===== config.mk =====
export PLATFORM = ihp-sg13g2
export DESIGN_NAME = screen_arbiter
export DESIGN_NICKNAME = d
export VERILOG_FILES = /design/src/rtl/screen_arbiter.sv
export SDC_FILE = /design/constraint.sdc
export NUM_CORES = 1
export LEC_CHECK = 0
export BUFFER_PORTS_ARGS = -buffer_cell sg13g2_buf_2
export CAP_MARGIN = 40
export CORE_UTILIZATION = 45
export CTS_CLUSTER_SIZE = 5
export DETAILED_ROUTE_END_ITERATION = 8
export GPL_TIMING_DRIVEN = 0
export PLACE_DENSITY = 0.71
export RECOVER_POWER = 100
export REMOVE_ABC_BUFFERS = 1
export SLEW_MARGIN = 10
export SYNTH_ARGS = -nofsm -noshare
export SYNTH_HDL_FRONTEND = slang
export SYNTH_SLANG_ARGS = --single-unit

===== constraint.sdc =====
create_clock -name clk -period 5.74 [get_ports clk]
set_clock_uncertainty 0.15 [all_clocks]
set_input_delay 0.861 -clock clk [delete_from_list [all_inputs] [get_ports clk]]
set_output_delay 0.861 -clock clk [all_outputs]
set_load 0.02 [all_outputs]

===== src/rtl/screen_arbiter.sv =====
`timescale 1ns/1ps
// Screen RAM owner: arbitrates LCD word prefetch (priority) against CPU accesses, serialises words to RGB565 pixels.
// CPU ack 3 clk after req is sampled in IDLE; a display fetch takes 2 clk; no backpressure to the LCD, late words raise sticky underrun.
module screen_arbiter #(
    parameter int          X_OFFSET = 144,
    parameter int          Y_OFFSET = 112,
    parameter logic [15:0] FG_COLOR = 16'hFFFF,
    parameter logic [15:0] BG_COLOR = 16'h0000
) (
    input  logic        clk,
    input  logic        reset,
    input  logic        pix_en,
    input  logic [9:0]  h_pos,
    input  logic [9:0]  v_pos,
    output logic [15:0] pixel_rgb,
    output logic        underrun,
    input  logic        cpu_req,
    input  logic        cpu_we,
    input  logic [12:0] cpu_addr,
    input  logic [15:0] cpu_wdata,
    output logic [15:0] cpu_rdata,
    output logic        cpu_ack,
    output logic        ram_en,
    output logic        ram_we,
    output logic [12:0] ram_addr,
    output logic [15:0] ram_wdata,
    input  logic [15:0] ram_rdata
);

    typedef enum logic [2:0] {
        IDLE    = 3'd0,
        D_ISSUE = 3'd1,
        D_CAPT  = 3'd2,
        C_ISSUE = 3'd3,
        C_CAPT  = 3'd4
    } state_t;

    state_t      state_q, state_d;
    logic        ram_en_q, ram_en_d;
    logic        ram_we_q, ram_we_d;
    logic [12:0] ram_addr_q, ram_addr_d;
    logic [15:0] ram_wdata_q, ram_wdata_d;
    logic        cpu_ack_q, cpu_ack_d;
    logic [15:0] cpu_rdata_q, cpu_rdata_d;
    logic [15:0] pf_q, pf_d;
    logic        pf_valid_q, pf_valid_d;
    logic [15:0] sh_q, sh_d;
    logic [12:0] fetch_ptr_q, fetch_ptr_d;
    logic [5:0]  words_left_q, words_left_d;
    logic        drop_q, drop_d;
    logic [15:0] pixel_q, pixel_d;
    logic        underrun_q, underrun_d;

    logic        fetch_need;
    logic        line_start;
    logic        in_x, in_y, in_win;
    logic [3:0]  bit_idx;
    logic [7:0]  row_idx;

    assign fetch_need = !pf_valid_q && (words_left_q != 6'd0);
    assign line_start = pix_en && (h_pos == 10'd0);
    assign in_x       = ({1'b0, h_pos} >= 11'(X_OFFSET)) && ({1'b0, h_pos} < 11'(X_OFFSET + 512));
    assign in_y       = ({1'b0, v_pos} >= 11'(Y_OFFSET)) && ({1'b0, v_pos} < 11'(Y_OFFSET + 256));
    assign in_win     = in_x && in_y;
    // Only the low bits of the window-relative offsets are ever needed, so modular subtraction suffices.
    assign bit_idx    = h_pos[3:0] - 4'(X_OFFSET);
    assign row_idx    = v_pos[7:0] - 8'(Y_OFFSET);

    always_comb begin
        state_d      = state_q;
        ram_en_d     = 1'b0;
        ram_we_d     = 1'b0;
        ram_addr_d   = ram_addr_q;
        ram_wdata_d  = ram_wdata_q;
        cpu_ack_d    = 1'b0;
        cpu_rdata_d  = cpu_rdata_q;
        pf_d         = pf_q;
        pf_valid_d   = pf_valid_q;
        sh_d         = sh_q;
        fetch_ptr_d  = fetch_ptr_q;
        words_left_d = words_left_q;
        drop_d       = 1'b0;
        pixel_d      = pixel_q;
        underrun_d   = underrun_q;

        case (state_q)
            IDLE: begin
                if (fetch_need) begin
                    state_d    = D_ISSUE;
                    ram_en_d   = 1'b1;
                    ram_addr_d = fetch_ptr_q;
                end else if (cpu_req) begin
                    state_d     = C_ISSUE;
                    ram_en_d    = 1'b1;
                    ram_we_d    = cpu_we;
                    ram_addr_d  = cpu_addr;
                    ram_wdata_d = cpu_wdata;
                end
            end
            D_ISSUE: begin
                state_d = D_CAPT;
                // A line start while the read is in flight makes the returning word stale.
                drop_d  = line_start;
            end
            D_CAPT: begin
                state_d = IDLE;
                if (!drop_q) begin
                    pf_d         = ram_rdata;
                    pf_valid_d   = 1'b1;
                    fetch_ptr_d  = fetch_ptr_q + 13'd1;
                    words_left_d = words_left_q - 6'd1;
                end
            end
            C_ISSUE: begin
                state_d = C_CAPT;
            end
            C_CAPT: begin
                state_d     = IDLE;
                cpu_ack_d   = 1'b1;
                cpu_rdata_d = cpu_we ? 16'h0000 : ram_rdata;
            end
            default: begin
                state_d = IDLE;
            end
        endcase

        if (pix_en) begin
            if (in_win) begin
                if (bit_idx == 4'd0) begin
                    sh_d       = pf_q;
                    pf_valid_d = 1'b0;
                    if (!pf_valid_q) begin
                        underrun_d = 1'b1;
                        pixel_d    = BG_COLOR;
                    end else begin
                        pixel_d = pf_q[0] ? FG_COLOR : BG_COLOR;
                    end
                end else begin
                    pixel_d = sh_q[bit_idx] ? FG_COLOR : BG_COLOR;
                end
            end else begin
                pixel_d = BG_COLOR;
            end
        end

        // Line start overrides any word captured in the same cycle.
        if (line_start) begin
            pf_valid_d = 1'b0;
            if (in_y) begin
                fetch_ptr_d  = {row_idx, 5'd0};
                words_left_d = 6'd32;
            end else begin
                words_left_d = 6'd0;
            end
        end
    end

    always_ff @(posedge clk or posedge reset) begin
        if (reset) begin
            state_q      <= IDLE;
            ram_en_q     <= 1'b0;
            ram_we_q     <= 1'b0;
            ram_addr_q   <= '0;
            ram_wdata_q  <= '0;
            cpu_ack_q    <= 1'b0;
            cpu_rdata_q  <= '0;
            pf_q         <= '0;
            pf_valid_q   <= 1'b0;
            sh_q         <= '0;
            fetch_ptr_q  <= '0;
            words_left_q <= '0;
            drop_q       <= 1'b0;
            pixel_q      <= '0;
            underrun_q   <= 1'b0;
        end else begin
            state_q      <= state_d;
            ram_en_q     <= ram_en_d;
            ram_we_q     <= ram_we_d;
            ram_addr_q   <= ram_addr_d;
            ram_wdata_q  <= ram_wdata_d;
            cpu_ack_q    <= cpu_ack_d;
            cpu_rdata_q  <= cpu_rdata_d;
            pf_q         <= pf_d;
            pf_valid_q   <= pf_valid_d;
            sh_q         <= sh_d;
            fetch_ptr_q  <= fetch_ptr_d;
            words_left_q <= words_left_d;
            drop_q       <= drop_d;
            pixel_q      <= pixel_d;
            underrun_q   <= underrun_d;
        end
    end

    assign pixel_rgb = pixel_q;
    assign underrun  = underrun_q;
    assign cpu_rdata = cpu_rdata_q;
    assign cpu_ack   = cpu_ack_q;
    assign ram_en    = ram_en_q;
    assign ram_we    = ram_we_q;
    assign ram_addr  = ram_addr_q;
    assign ram_wdata = ram_wdata_q;

endmodule


# Word level (Yosys, flattened, before mapping)
# Cells that the tools add are included.
# W data, S select, Z words.
# op_classes
n_reduce_logical	18
div_mod_pow	0
n_lt_le_gt_ge	5
shift	0
n_eq_ne	6
n_mul	0
mux	35
n_bitwise	3
n_addsub	3
# ops
op	n
$mux W16	6
$mux W13	6
$mux W6	4
$mux W1	15
$add A13 B1 Y13 const B	1
$ge A10 B7 Y1 const B	1
$ge A10 B8 Y1 const B	1
$logic_not A10 Y1	1
$lt A10 B10 Y1 const B	1
$lt A10 B9 Y1 const B	1
$pmux W3 S3	1
$sub A8 B7 Y8 const B	1
$eq A3 B2 Y1 const B	2
$mux W3	2
$reduce_and A2 Y1	3
$reduce_and A3 Y1	2
$reduce_bool A6 Y1	1
$sub A6 B1 Y6 const B	1
$logic_and A1 B1 Y1	5
$lt A4 B5 Y1 const B	1
$bmux W1 S4	1
$logic_not A4 Y1	1
$reduce_and A4 Y1	1
$reduce_bool A2 Y1	2
other kinds (7)	9
# totals
latch_bits	0
output_inout_bits	65
memories	0
ff_bits	121
ramBits	0
mem_bits_ro	0

# Logic depth before layout (Yosys ltp)
# Gate-level depths: netlist (run 1).
# logic_depth
ltp_word	6
ltp_mapped	7

# Worst setup path before layout (run 1)
# OpenSTA, ideal clock, no wires.
# synth_timing
kind	input -> register
startpoint	in h_pos[0]
endpoint	reg fetch_ptr_q[12]
path_stages	6
arrival_time_ns	1.722
setup_ns	0.122
setup_slack_ns	3.746
cell_sequence	buf_4 > nor4_2 > nand4_1 > a21oi_2 > buf_8 > mux2_1
# synth_via
elab_chain_cells	3
# synth_rtl
element	line_no	source
start, declared	13	input logic [9:0] h_pos,
$logic_not A10 Y1	61	assign line_start = pix_en && (h_pos == 10'd0);
$logic_and A1 B1 Y1	61	
$mux W13	147	if (line_start) begin
via fetch_ptr_d[12]	48	logic [12:0] fetch_ptr_q, fetch_ptr_d;
end signal, assigned	186	fetch_ptr_q <= fetch_ptr_d;
end, declared	48	
# The timed path passes the listed nets, and every way through them passes these cells.
# A chain may end at the register's enable or synchronous reset.

# Worst setup path in the final report (run 1)
# Same ends and word-level chain as after synthesis.

==> run summary, run 1 <==
## STA
• **fmax** 0.415 GHz
• **transition time at the pin with the least slew margin** 0.391 ns
• **Tmin final** 2.41 ns
• **number of hold-slack violations in the final timing report** 0
• **worst relative slew slack** 0.844
• **fraction of the cycle the final worst path needs** 0.420
• **Setup Viol. Count Final** 0
• **Setup WS post-layout** 3.33 ns
• **pins over their fanout limit** 1
• **total count of max-transition violations in the final report** 0
• **RSZ-0062 raised after global routing** no
• **Total Negative Setup Slacks** 0 ns

## Final layout
• **commonest cells after routing, fill and taps aside** sg13g2_buf_1, sg13g2_dfrbpq_1, sg13g2_mux2_1, sg13g2_buf_2, sg13g2_nor2b_1
• **number of antenna repair diodes** 0
• **most common cell after layout, fill and taps aside** sg13g2_buf_1
• **# nets final** 603
• **Area growth syn-to-layout** 17.1%
• **proportion of layout cells with a drive suffix above 1** 0.162

## Clocking
• **number of buffers added by the clock tree synthesis step** 17
• **post-CTS clock slew at the launch and capture registers of the worst setup and hold paths** 0.04 ns
• **insertion delay of the later-clocked pin in the worst-skew pair** 0.33 ns
• **number of buffers inserted by hold repair at cts** 0
• **number of sinks on the clock net** 105
• **cell at the root of the clock tree** sg13g2_buf_4
• **quantity of gates resized following cts** 0
• **clock buffer depth** 2
• **post-CTS setup buffer count** 0
• **clock tree from TritonCTS** done
• **Clock H-tree levels** 4

## GRT
• **total routing usage reported by global routing** 0.0710
• **final global-route overflow total** 0
• **antenna violations before repair** 0
• **maximum number of pins on one net before global-route repair** 17
• **wire length of the first global-routing pass** 24600 µm
• **via count of the first global-routing pass** 3538

## Setup path
• **required time at the worst-slack endpoint** 5.81 ns
• **element type at the critical path start** input pin
• **critical-path maximum fanout** 8
• **worst setup path class** input pin to flip-flop
• **arrival time reported for the critical path endpoint** 2.48 ns
• **type of destination of the critical path** flip-flop

## Floorplanning
• **Die Y-Extent** 174 µm
• **Well Taps** 0
• **area of the die** 30200 µm²
• **Die Wd** 174 µm
• **effective utilization at floorplan** 0.460
• **count of pins on the block boundary** 135
• **number of rows in the core area** 36
• **core box area** 18800 µm²

## Min path
• **worst hold path class** flip-flop to flip-flop

## Routing
• **ratio of routed vias to standard cells** 5.77
• **Pre-Repair DR Iteration Count** 4
• **drt drc** 0
• **routed len/inst** 28.7 µm
• **Routed WL** 15500 µm
• **DR iter-0 viols** 89
• **detailed-route via count** 3102
• **Antenna Violating Nets Remaining** 0

## Power
• **Power Density** 237 nW/µm²
• **worst vdd rail ir drop** 1520 µV
• **Static Leak** 602 nW

## Synthesis
• **synthesized instance count** 370
• **share of synthesized area occupied by flip-flops and latches** 0.594
• **Yosys warnings** 1
• **syn_area_per_cell** 23.4 µm²
• **mapped cell area** 8650 µm²
• **flop and latch count out of synthesis** 105
• **Synth cell types** 31

## Run status
• **violated checks** fanout limit
• **status** finished, violations left

## Place
• **estimated wirelength of the detail-placed design** 12400 µm
• **worst-case setup slack after placement** 3.20 ns
• **RD Place Congestion** 0.590
• **total of buffers placed on input and output ports** 134

## Run
• **Max Cap Viol** 0

metal layers:
metal,GRT usage,wire (µm),vias up
Metal5,0,0,-
Metal4,0,95,0
Metal3,0.116,7120,24
Metal2,0.175,8250,1378
Metal1,-,-,1700
area by class of cell:
| cell class | instances | area [µm²] |
|---|---|---|
| fill | 1018 | 8680 |
| sequential | 105 | 5140 |
| multi-input combinational | 226 | 3120 |
| timing repair buffer | 174 | 1380 |
| clock buffer | 17 | 392 |
| inverter | 9 | 49.0 |
| clock inverter | 7 | 38.1 |
stage by stage:
step                std cells  power, W  hold WS, ns  cell area [µm²]   util
floorplan                 340   0.00186        0.146             8350      -
global placement          474   0.00207        0.124             9570  0.509
detailed placement        514   0.00208        0.130             9860  0.524
CTS                       538   0.00247        0.141            10300  0.547
global route              538   0.00252        0.151            10100  0.539
finish                    538   0.00241        0.137            10100  0.539
synth_stat cells:
cell | n | area [µm²]
sg13g2_and2_1 | 2 | 18.1
sg13g2_or3_1 | 3 | 38.1
sg13g2_nor2_1 | 15 | 109
sg13g2_xnor2_1 | 11 | 160
sg13g2_inv_1 | 9 | 49.0
sg13g2_mux4_1 | 3 | 114
sg13g2_buf_8 | 3 | 70.8
sg13g2_a21oi_2 | 2 | 29.0
sg13g2_nand4_1 | 3 | 32.7
sg13g2_nor4_1 | 3 | 32.7
sg13g2_nand2_1 | 15 | 109
sg13g2_o21ai_1 | 14 | 127
sg13g2_buf_4 | 4 | 58.1
sg13g2_a21o_1 | 1 | 12.7
sg13g2_buf_2 | 3 | 27.2
sg13g2_or2_1 | 1 | 9.07
sg13g2_and3_1 | 1 | 12.7
sg13g2_buf_1 | 20 | 145
sg13g2_nand3_1 | 9 | 81.6
sg13g2_xor2_1 | 10 | 145
sg13g2_dfrbpq_1 | 105 | 5140
sg13g2_nor3_2 | 2 | 32.7
sg13g2_and4_1 | 4 | 58.1
sg13g2_nand2b_1 | 4 | 36.3
sg13g2_nor2b_1 | 19 | 172
sg13g2_mux2_1 | 92 | 1670
sg13g2_or4_1 | 1 | 14.5
sg13g2_a22oi_1 | 3 | 32.5
sg13g2_nor3_1 | 4 | 36.3
sg13g2_nor4_2 | 3 | 65.3
sg13g2_nand3b_1 | 1 | 12.7
state kept, by name, indices dropped and copies added (netlist names):
name and count:
drop_q 1, ram_we 1, cpu_rdata 16, pf_q 16
sh_q 15, ram_wdata 16, state_q 3, fetch_ptr_q 13
words_left_q 6, pixel_rgb 1, cpu_ack 1, underrun 1
ram_addr 13, ram_en 1, pf_valid_q 1
kinds of logic after synthesis:
family,Yosys count,share of synthesized area
xor gates and xnor gates,21,0.0352
DFF,105,0.594
buffers and inverters,39,0.0405
muxes,95,0.206
AOI/OAI and AO/OA,20,0.0233
and+or+nand+nor,90,0.101
critical path, cell delays in order:
cell and delay (ns):
sg13g2_buf_1 0.14, sg13g2_nor4_1 0.37, sg13g2_nand4_1 0.42, sg13g2_a21oi_2 0.12, sg13g2_buf_1 0.16, sg13g2_buf_1 0.21, sg13g2_mux2_1 0.20
power breakdown:
| part | switching [W] | internal, W | total, W |
|---|---|---|---|
| registers | 0.000104 | 0.00137 | 0.00148 |
| clock network | 0.000171 | 0.000214 | 0.000386 |
| logic | 0.000263 | 0.000278 | 0.000542 |
| total | 0.000538 | 0.00187 | 0.00241 |
path summary, 6_finish.rpt:
check | from | endpoint | slack, ns | depth (start not counted)
worst min-delay path | underrun | underrun | 0.14 | 2
max in group asynchronous | reset | ram_wdata[3] | 3.93 | 6
worst min register to register | underrun | underrun | 0.14 | 2
worst max register to register | words_left_q[2] | ram_addr[10] | 3.85 | 8
min in group asynchronous | reset | words_left_q[5] | 0.85 | 4
worst max-delay path | h_pos[0] | fetch_ptr_q[12] | 3.33 | 7
Note: power is estimated with default switching activity, not from simulation.
==> inputs of run 2 (changes only) <==
--- a/config.mk
+++ b/config.mk
@@ -5,6 +5,7 @@
 export SDC_FILE = /design/constraint.sdc
 export NUM_CORES = 1
 export LEC_CHECK = 0
+export ABC_AREA = 1
 export BUFFER_PORTS_ARGS = -buffer_cell sg13g2_buf_2
 export CAP_MARGIN = 40
 export CORE_UTILIZATION = 45
==> constraint.sdc (replaced) <==
create_clock -name clk -period 2.4 [get_ports clk]
set_clock_uncertainty 0.15 [all_clocks]
set_input_delay 0.36 -clock clk [delete_from_list [all_inputs] [get_ports clk]]
set_output_delay 0.36 -clock clk [all_outputs]
set_load 0.02 [all_outputs]
==> run 2 against run 1 <==
Compared with the run above: the flow still finishes with violations (fanout limit); power rose by 140%; synthesized area fell by 0.27%; register-to-register slack got worse by 3.3 ns; combinational power grew 140%; flip-flop and latch count unchanged; clock power up 140%; die area is 0.22% lower; via count increased by 20%; sequential power up 140%; synthesized cell count is 28% higher; critical endpoint is now fetch_ptr_q[10]; largest cell class unchanged; largest power group unchanged; highest routed layer unchanged.
==> run summary, run 2 <==
## Run status
• **violated checks** fanout limit
• **status** finished, violations left

## Clocking
• **clock tree from TritonCTS** done
• **quantity of gates resized following cts** 0
• **post-CTS clock slew at the launch and capture registers of the worst setup and hold paths** 0.04 ns
• **post-CTS setup buffer count** 0
• **number of buffers added by the clock tree synthesis step** 17
• **Clock H-tree levels** 4
• **insertion delay of the later-clocked pin in the worst-skew pair** 0.34 ns
• **cell at the root of the clock tree** sg13g2_buf_4
• **number of buffers inserted by hold repair at cts** 0
• **clock buffer depth** 2
• **number of sinks on the clock net** 105

## STA
• **RSZ-0062 raised after global routing** no
• **worst relative slew slack** 0.821
• **fraction of the cycle the final worst path needs** 0.782
• **Setup WS post-layout** 0.522 ns
• **Tmin final** 1.88 ns
• **number of hold-slack violations in the final timing report** 0
• **Setup Viol. Count Final** 0
• **total count of max-transition violations in the final report** 0
• **pins over their fanout limit** 1
• **transition time at the pin with the least slew margin** 0.448 ns
• **Total Negative Setup Slacks** 0 ns
• **fmax** 0.533 GHz

## Power
• **internal power consumption** 0.00437 W
• **worst vdd rail ir drop** 3760 µV
• **fraction of power consumed by sequential logic** 0.611
• **switching power** 0.00138 W
• **Final Power** 0.00575 W
• **Power Density** 564 nW/µm²
• **fraction of power consumed by the clock network** 0.163
• **Static Leak** 589 nW
• **switching share of power** 0.240
• **Comb pwr share** 0.227

## Floorplanning
• **number of rows in the core area** 36
• **area of the die** 30100 µm²
• **effective utilization at floorplan** 0.460
• **Die Wd** 173 µm
• **core box area** 18700 µm²
• **Die Y-Extent** 173 µm
• **Well Taps** 0
• **count of pins on the block boundary** 135

## Final layout
• **proportion of layout cells with a drive suffix above 1** 0.143
• **Area growth syn-to-layout** 18.1%
• **core utilization of the finished layout** 0.544
• **most common cell after layout, fill and taps aside** sg13g2_buf_1
• **number of antenna repair diodes** 0
• **commonest cells after routing, fill and taps aside** sg13g2_buf_1, sg13g2_dfrbpq_1, sg13g2_buf_2, sg13g2_inv_1, sg13g2_mux2_1
• **# nets final** 707

## Setup path
• **stages on the worst setup path** 12
• **origin of the worst setup path** h_pos[2]
• **worst path bufs/invs** 6
• **Worst path most repeated cell** sg13g2_buf_1
• **element type at the critical path start** input pin
• **worst reg-to-reg path cell count** 12
• **worst reg2reg startpoint** state_q[1]
• **register-to-register setup slack** 0.52 ns
• **required time at the worst-slack endpoint** 2.47 ns
• **termination of the worst setup path** fetch_ptr_q[10]
• **arrival time reported for the critical path endpoint** 1.94 ns
• **critical-path maximum fanout** 8
• **type of destination of the critical path** flip-flop
• **worst setup path class** input pin to flip-flop
• **largest stage delay on the critical path** 0.32 ns
• **cell-by-cell trace of the critical path** buf_1 > buf_1 > nor4_2 > nand2_1 > inv_1 > nand4_1 > inv_1 > nand2_1 > buf_1 > buf_1 > nand2b_1 > o21ai_1
• **kind of cell adding the most delay to the critical path** simple AND/OR/NAND/NOR gates
• **crit path max-delay cell type** sg13g2_nor4_2
• **reg-to-reg critical path endpoint** fetch_ptr_q[9]

## Routing
• **Routed WL** 16900 µm
• **Metal4 WL** 311 µm
• **DR iter-0 viols** 152
• **WL Metal3** 7120 µm
• **Pre-Repair DR Iteration Count** 4
• **Metal2 Routed Length** 9510 µm
• **Antenna Violating Nets Remaining** 0
• **detailed-route via count** 3731
• **drt drc** 0
• **routed len/inst** 26.4 µm
• **ratio of routed vias to standard cells** 5.81

## Synthesis
• **mapped cell area** 8630 µm²
• **flop and latch count out of synthesis** 105
• **top-count cell post-synth** sg13g2_dfrbpq_1
• **Synth cell types** 28
• **largest area contributor in the netlist** sg13g2_dfrbpq_1
• **fraction of synthesized cell area taken by the top area cell type** 0.596
• **leading post-synthesis cells by instance count** sg13g2_dfrbpq_1, sg13g2_inv_1, sg13g2_mux2_1
• **largest cells by area after synthesis** sg13g2_dfrbpq_1, sg13g2_mux2_1, sg13g2_o21ai_1
• **synthesized instance count** 472
• **syn_area_per_cell** 18.3 µm²
• **share of synthesized area occupied by flip-flops and latches** 0.596
• **Synth Flop Type** sg13g2_dfrbpq_1
• **Yosys warnings** 1

## GRT
• **via count of the first global-routing pass** 3953
• **antenna violations before repair** 0
• **maximum number of pins on one net before global-route repair** 17
• **wire length of the first global-routing pass** 26600 µm
• **total routing usage reported by global routing** 0.0768
• **final global-route overflow total** 0

## Place
• **total of buffers placed on input and output ports** 134
• **estimated wirelength of the detail-placed design** 13600 µm
• **worst-case setup slack after placement** 0.244 ns
• **RD Place Congestion** 0.547

## Min path
• **worst hold path class** input pin to flip-flop
• **origin of the worst min-delay path** pix_en

## Run
• **Max Cap Viol** 0

-- run 2: cell count changes in the layout (fill, tap and decap cells not counted), sizes merged, moves of 7 or more --
cell	before	now
nor2	15	42
xor2	10	2
nand3	9	32
buf	191	198
nor2b	19	1
a21oi	2	36
nand2	15	30
inv	16	64
o21ai	14	39
nand2b	4	13
xnor2	11	2
mux2	92	44
nor3	6	14
-- run 2: cell type report --
| class | instances | area, µm² |
|---|---|---|
| clock buffer | 17 | 392 |
| clock inverter | 7 | 38.1 |
| fill | 1049 | 8550 |
| inverter | 57 | 312 |
| multi-input combinational | 275 | 2880 |
| sequential | 105 | 5140 |
| timing repair buffer | 181 | 1440 |
-- run 2: logic make-up (layout without fill, tap and decap cells) --
logic type / after synthesis / after routing / synth area share
flip-flops: 105 / 105 / 0.596
multiplexers: 44 / 44 / 0.0925
AO/OA/AOI/OAI: 78 / 78 / 0.0835
buffers and inverters: 92 / 262 / 0.0687
AND/OR/NAND/NOR: 149 / 149 / 0.153
XOR/XNOR: 4 / 4 / 0.00673
-- run 2: power groups by stage --
stage | sequential, W | clock (W) | combinational (W)
floorplan | 0.00372 | 0 | 0.000664
global placement | 0.00354 | 0 | 0.00135
detailed placement | 0.00354 | 0 | 0.00140
CTS | 0.00352 | 0.000962 | 0.00141
global route | 0.00357 | 0.00102 | 0.00144
finish | 0.00351 | 0.000934 | 0.00130
-- run 2: worst reg2reg max path: cells and delay by family, from the launching register on --
family | cells | stage delay, ns
buffers and inverters | 2 | 0.14
AND/OR/NAND/NOR | 10 | 1.27
flip-flops | 1 | 0.21
-- run 2: worst min-delay path by stage --
stage / end / slack (ns) / cells after the start
2_1_floorplan: words_left_q[4] / 0.11 / 1
3_3_place_gp: underrun / 0.12 / 2
3_5_place_dp: underrun / 0.13 / 2
4_1_cts: cpu_rdata[11] / 0.03 / 3
5_1_grt: fetch_ptr_q[6] / 0.01 / 3
6_report: pixel_rgb[14] / 0.05 / 2
-- run 2: per-layer routing --
| metal | share of wire | vias to the layer above | global-route usage |
|---|---|---|---|
| Metal2 | 0.56 | 1710 | 0.201 |
| Metal5 | 0 | - | 0 |
| Metal1 | - | 1976 | - |
| Metal3 | 0.42 | 45 | 0.114 |
| Metal4 | 0.018 | 0 | 0.00179 |
-- run 2: stage by stage --
stage                     instance area [µm²]  instances  hold slack [ns]
after floorplan                          8350        437            0.113
after global placement                   9570        571            0.121
after detailed placement                 9910        618            0.128
after CTS                               10300        642           0.0326
after global routing                    10200        642           0.0109
final                                   10200        642           0.0490
==> inputs of run 3 (changes only) <==
--- a/config.mk
+++ b/config.mk
@@ -12,7 +12,7 @@
 export CTS_CLUSTER_SIZE = 5
 export DETAILED_ROUTE_END_ITERATION = 8
 export GPL_TIMING_DRIVEN = 0
-export PLACE_DENSITY = 0.71
+export PLACE_DENSITY = 0.74
 export RECOVER_POWER = 100
 export REMOVE_ABC_BUFFERS = 1
 export SLEW_MARGIN = 10
==> constraint.sdc (replaced) <==
create_clock -name clk -period 1.7 [get_ports clk]
set_clock_uncertainty 0.15 [all_clocks]
set_input_delay 0.255 -clock clk [delete_from_list [all_inputs] [get_ports clk]]
set_output_delay 0.255 -clock clk [all_outputs]
set_load 0.02 [all_outputs]
==> run 3 against run 2 <==
Compared with the run above: utilization up 6.0 points; highest routed layer unchanged; non-clock buffer count up 62; via count up 5.0%; power up 46%; clock power up 41%; largest power group unchanged; first-iteration DRC count down 4.6%; worst setup slack worse by 0.40 ns; hold slack worse by 0.033 ns; the flow still finishes with violations (fanout limit); global-route usage up 0.59 points; critical path type is now flip-flop to flip-flop; cell count up 9.7%.
==> run summary, run 3 (synthesized netlist as in run 2, its figures left out) <==
## Floorplanning
• **core box area** 18700 µm²
• **number of rows in the core area** 36
• **area of the die** 30100 µm²
• **count of pins on the block boundary** 135
• **effective utilization at floorplan** 0.460
• **Die Y-Extent** 173 µm
• **Die Wd** 173 µm
• **Well Taps** 0

## Power
• **worst vdd rail ir drop** 9290 µV
• **Power Density** 739 nW/µm²
• **Final Power** 0.00837 W
• **Static Leak** 547 nW

## STA
• **RSZ-0062 raised after global routing** yes
• **worst relative slew slack** 0.895
• **fraction of the cycle the final worst path needs** 0.926
• **transition time at the pin with the least slew margin** 0.263 ns
• **number of hold-slack violations in the final timing report** 0
• **pins over their fanout limit** 1
• **total count of max-transition violations in the final report** 0
• **Tmin final** 1.57 ns
• **fmax** 0.635 GHz
• **minimum hold slack** 0.0159 ns
• **Setup Viol. Count Final** 0

## Clocking
• **post-CTS clock slew at the launch and capture registers of the worst setup and hold paths** 0.04 ns
• **insertion delay of the later-clocked pin in the worst-skew pair** 0.34 ns
• **clock tree from TritonCTS** done
• **clock buffer depth** 2
• **number of sinks on the clock net** 105
• **cell at the root of the clock tree** sg13g2_buf_4
• **Clock H-tree levels** 4
• **number of buffers added by the clock tree synthesis step** 17

## Run status
• **status** finished, violations left
• **violated checks** fanout limit

## Routing
• **Pre-Repair DR Iteration Count** 4
• **DR iter-0 viols** 145
• **drt drc** 0
• **detailed-route via count** 3917
• **routed len/inst** 25.7 µm
• **Antenna Violating Nets Remaining** 0
• **ratio of routed vias to standard cells** 5.56
• **Routed WL** 18100 µm

## Final layout
• **commonest cells after routing, fill and taps aside** sg13g2_buf_2, sg13g2_dfrbpq_1, sg13g2_inv_1, sg13g2_dlygate4sd3_1, sg13g2_buf_1
• **post-layout instance count excluding filler cells** 704
• **area occupied by registers** 5140 µm²
• **Area growth syn-to-layout** 31.2%
• **most common cell after layout, fill and taps aside** sg13g2_buf_2
• **proportion of layout cells with a drive suffix above 1** 0.249
• **# nets final** 769
• **area of the multi-input gates** 2920 µm²
• **total of fill cells in the finished design** 957
• **number of antenna repair diodes** 0

## Min path
• **worst hold path depth** 4
• **worst hold path class** input pin to flip-flop
• **sink of the worst hold path** ram_addr[4]
• **origin of the worst min-delay path** cpu_addr[4]

## Place
• **estimated wirelength of the detail-placed design** 13300 µm
• **number of placed instances with taps included** 620
• **RD Place Congestion** 0.551
• **total of buffers placed on input and output ports** 134

## Setup path
• **reg-to-reg critical path endpoint** ram_wdata[2]
• **required time at the worst-slack endpoint** 1.77 ns
• **worst reg2reg startpoint** words_left_q[0]
• **type of destination of the critical path** flip-flop
• **arrival time reported for the critical path endpoint** 1.65 ns
• **origin of the worst setup path** words_left_q[0]
• **worst reg-to-reg path cell count** 9
• **critical-path maximum fanout** 7
• **register-to-register setup slack** 0.13 ns
• **worst setup path class** flip-flop to flip-flop
• **element type at the critical path start** flip-flop

## GRT
• **total routing usage reported by global routing** 0.0827
• **wire length of the first global-routing pass** 28800 µm
• **via count of the first global-routing pass** 4253
• **final global-route overflow total** 0
• **maximum number of pins on one net before global-route repair** 17
• **antenna violations before repair** 0

## Run
• **Max Cap Viol** 0

-- run 3: changes by cell type in the layout (fill, tap and decap cells not counted), sizes merged --
cell,delta
buf,+10
dlygate4sd3,+52
-- run 3: cell type report --
class                           instances  area share
Clock buffer                           17      0.0346
Sequential cell                       105       0.454
Inverter                               57      0.0276
Timing Repair Buffer                  243       0.222
Clock inverter                          7     0.00337
Multi-Input combinational cell        275       0.258
-- run 3: layer usage --
metal | vias up | wire (µm) | global-route usage
Metal3 | 24 | 7370 | 0.123
Metal2 | 1792 | 10600 | 0.219
Metal4 | 0 | 117 | 0
Metal1 | 2101 | - | -
Metal5 | - | 0 | 0
-- run 3: per-stage QoR --
stage	worst slack, ns	area [µm²]	TNS [ns]	util
finish	0.126	11300	0	0.604
global route	-0.0296	11300	-0.0335	0.604
CTS	0.0403	11200	0	0.599
detailed placement	-0.403	9920	-5.05	0.529
global placement	-1.36	9570	-189.38	0.510
floorplan	-0.718	8350	-90.51	-
-- run 3: repair_timing --
action	in CTS	in global routing
hold buffers	51	1
endpoints found under the hold margin	66	1
setup buffers	4	4
endpoints found under the setup margin	21	30
gates resized for setup	3	9
pin swaps	2	1
-- run 3: worst max path at each step --
| stage | endpoint | slack (ns) | cells after the start |
|---|---|---|---|
| floorplan | cpu_ack | -0.72 | 1 |
| global placement | cpu_rdata[1] | -1.36 | 2 |
| detailed placement | fetch_ptr_q[7] | -0.40 | 12 |
| CTS | words_left_q[4] | 0.04 | 12 |
| global route | words_left_q[4] | -0.03 | 12 |
| finish | ram_wdata[2] | 0.13 | 9 |
-- run 3: power breakdown --
group	switching, W	total (W)	internal [W]
clock	0.000593	0.00132	0.000723
combinational	0.00106	0.00207	0.00101
sequential	0.000353	0.00498	0.00463
-- run 3: critical path, stage by stage (launching register included) --
cell	delay (ns)
sg13g2_dfrbpq_1	0.19
sg13g2_or2_1	0.12
sg13g2_nor4_2	0.16
sg13g2_nand2b_1	0.13
sg13g2_nand2_1	0.05
sg13g2_buf_1	0.12
sg13g2_nand4_1	0.10
sg13g2_buf_2	0.15
sg13g2_buf_2	0.13
sg13g2_mux2_1	0.14
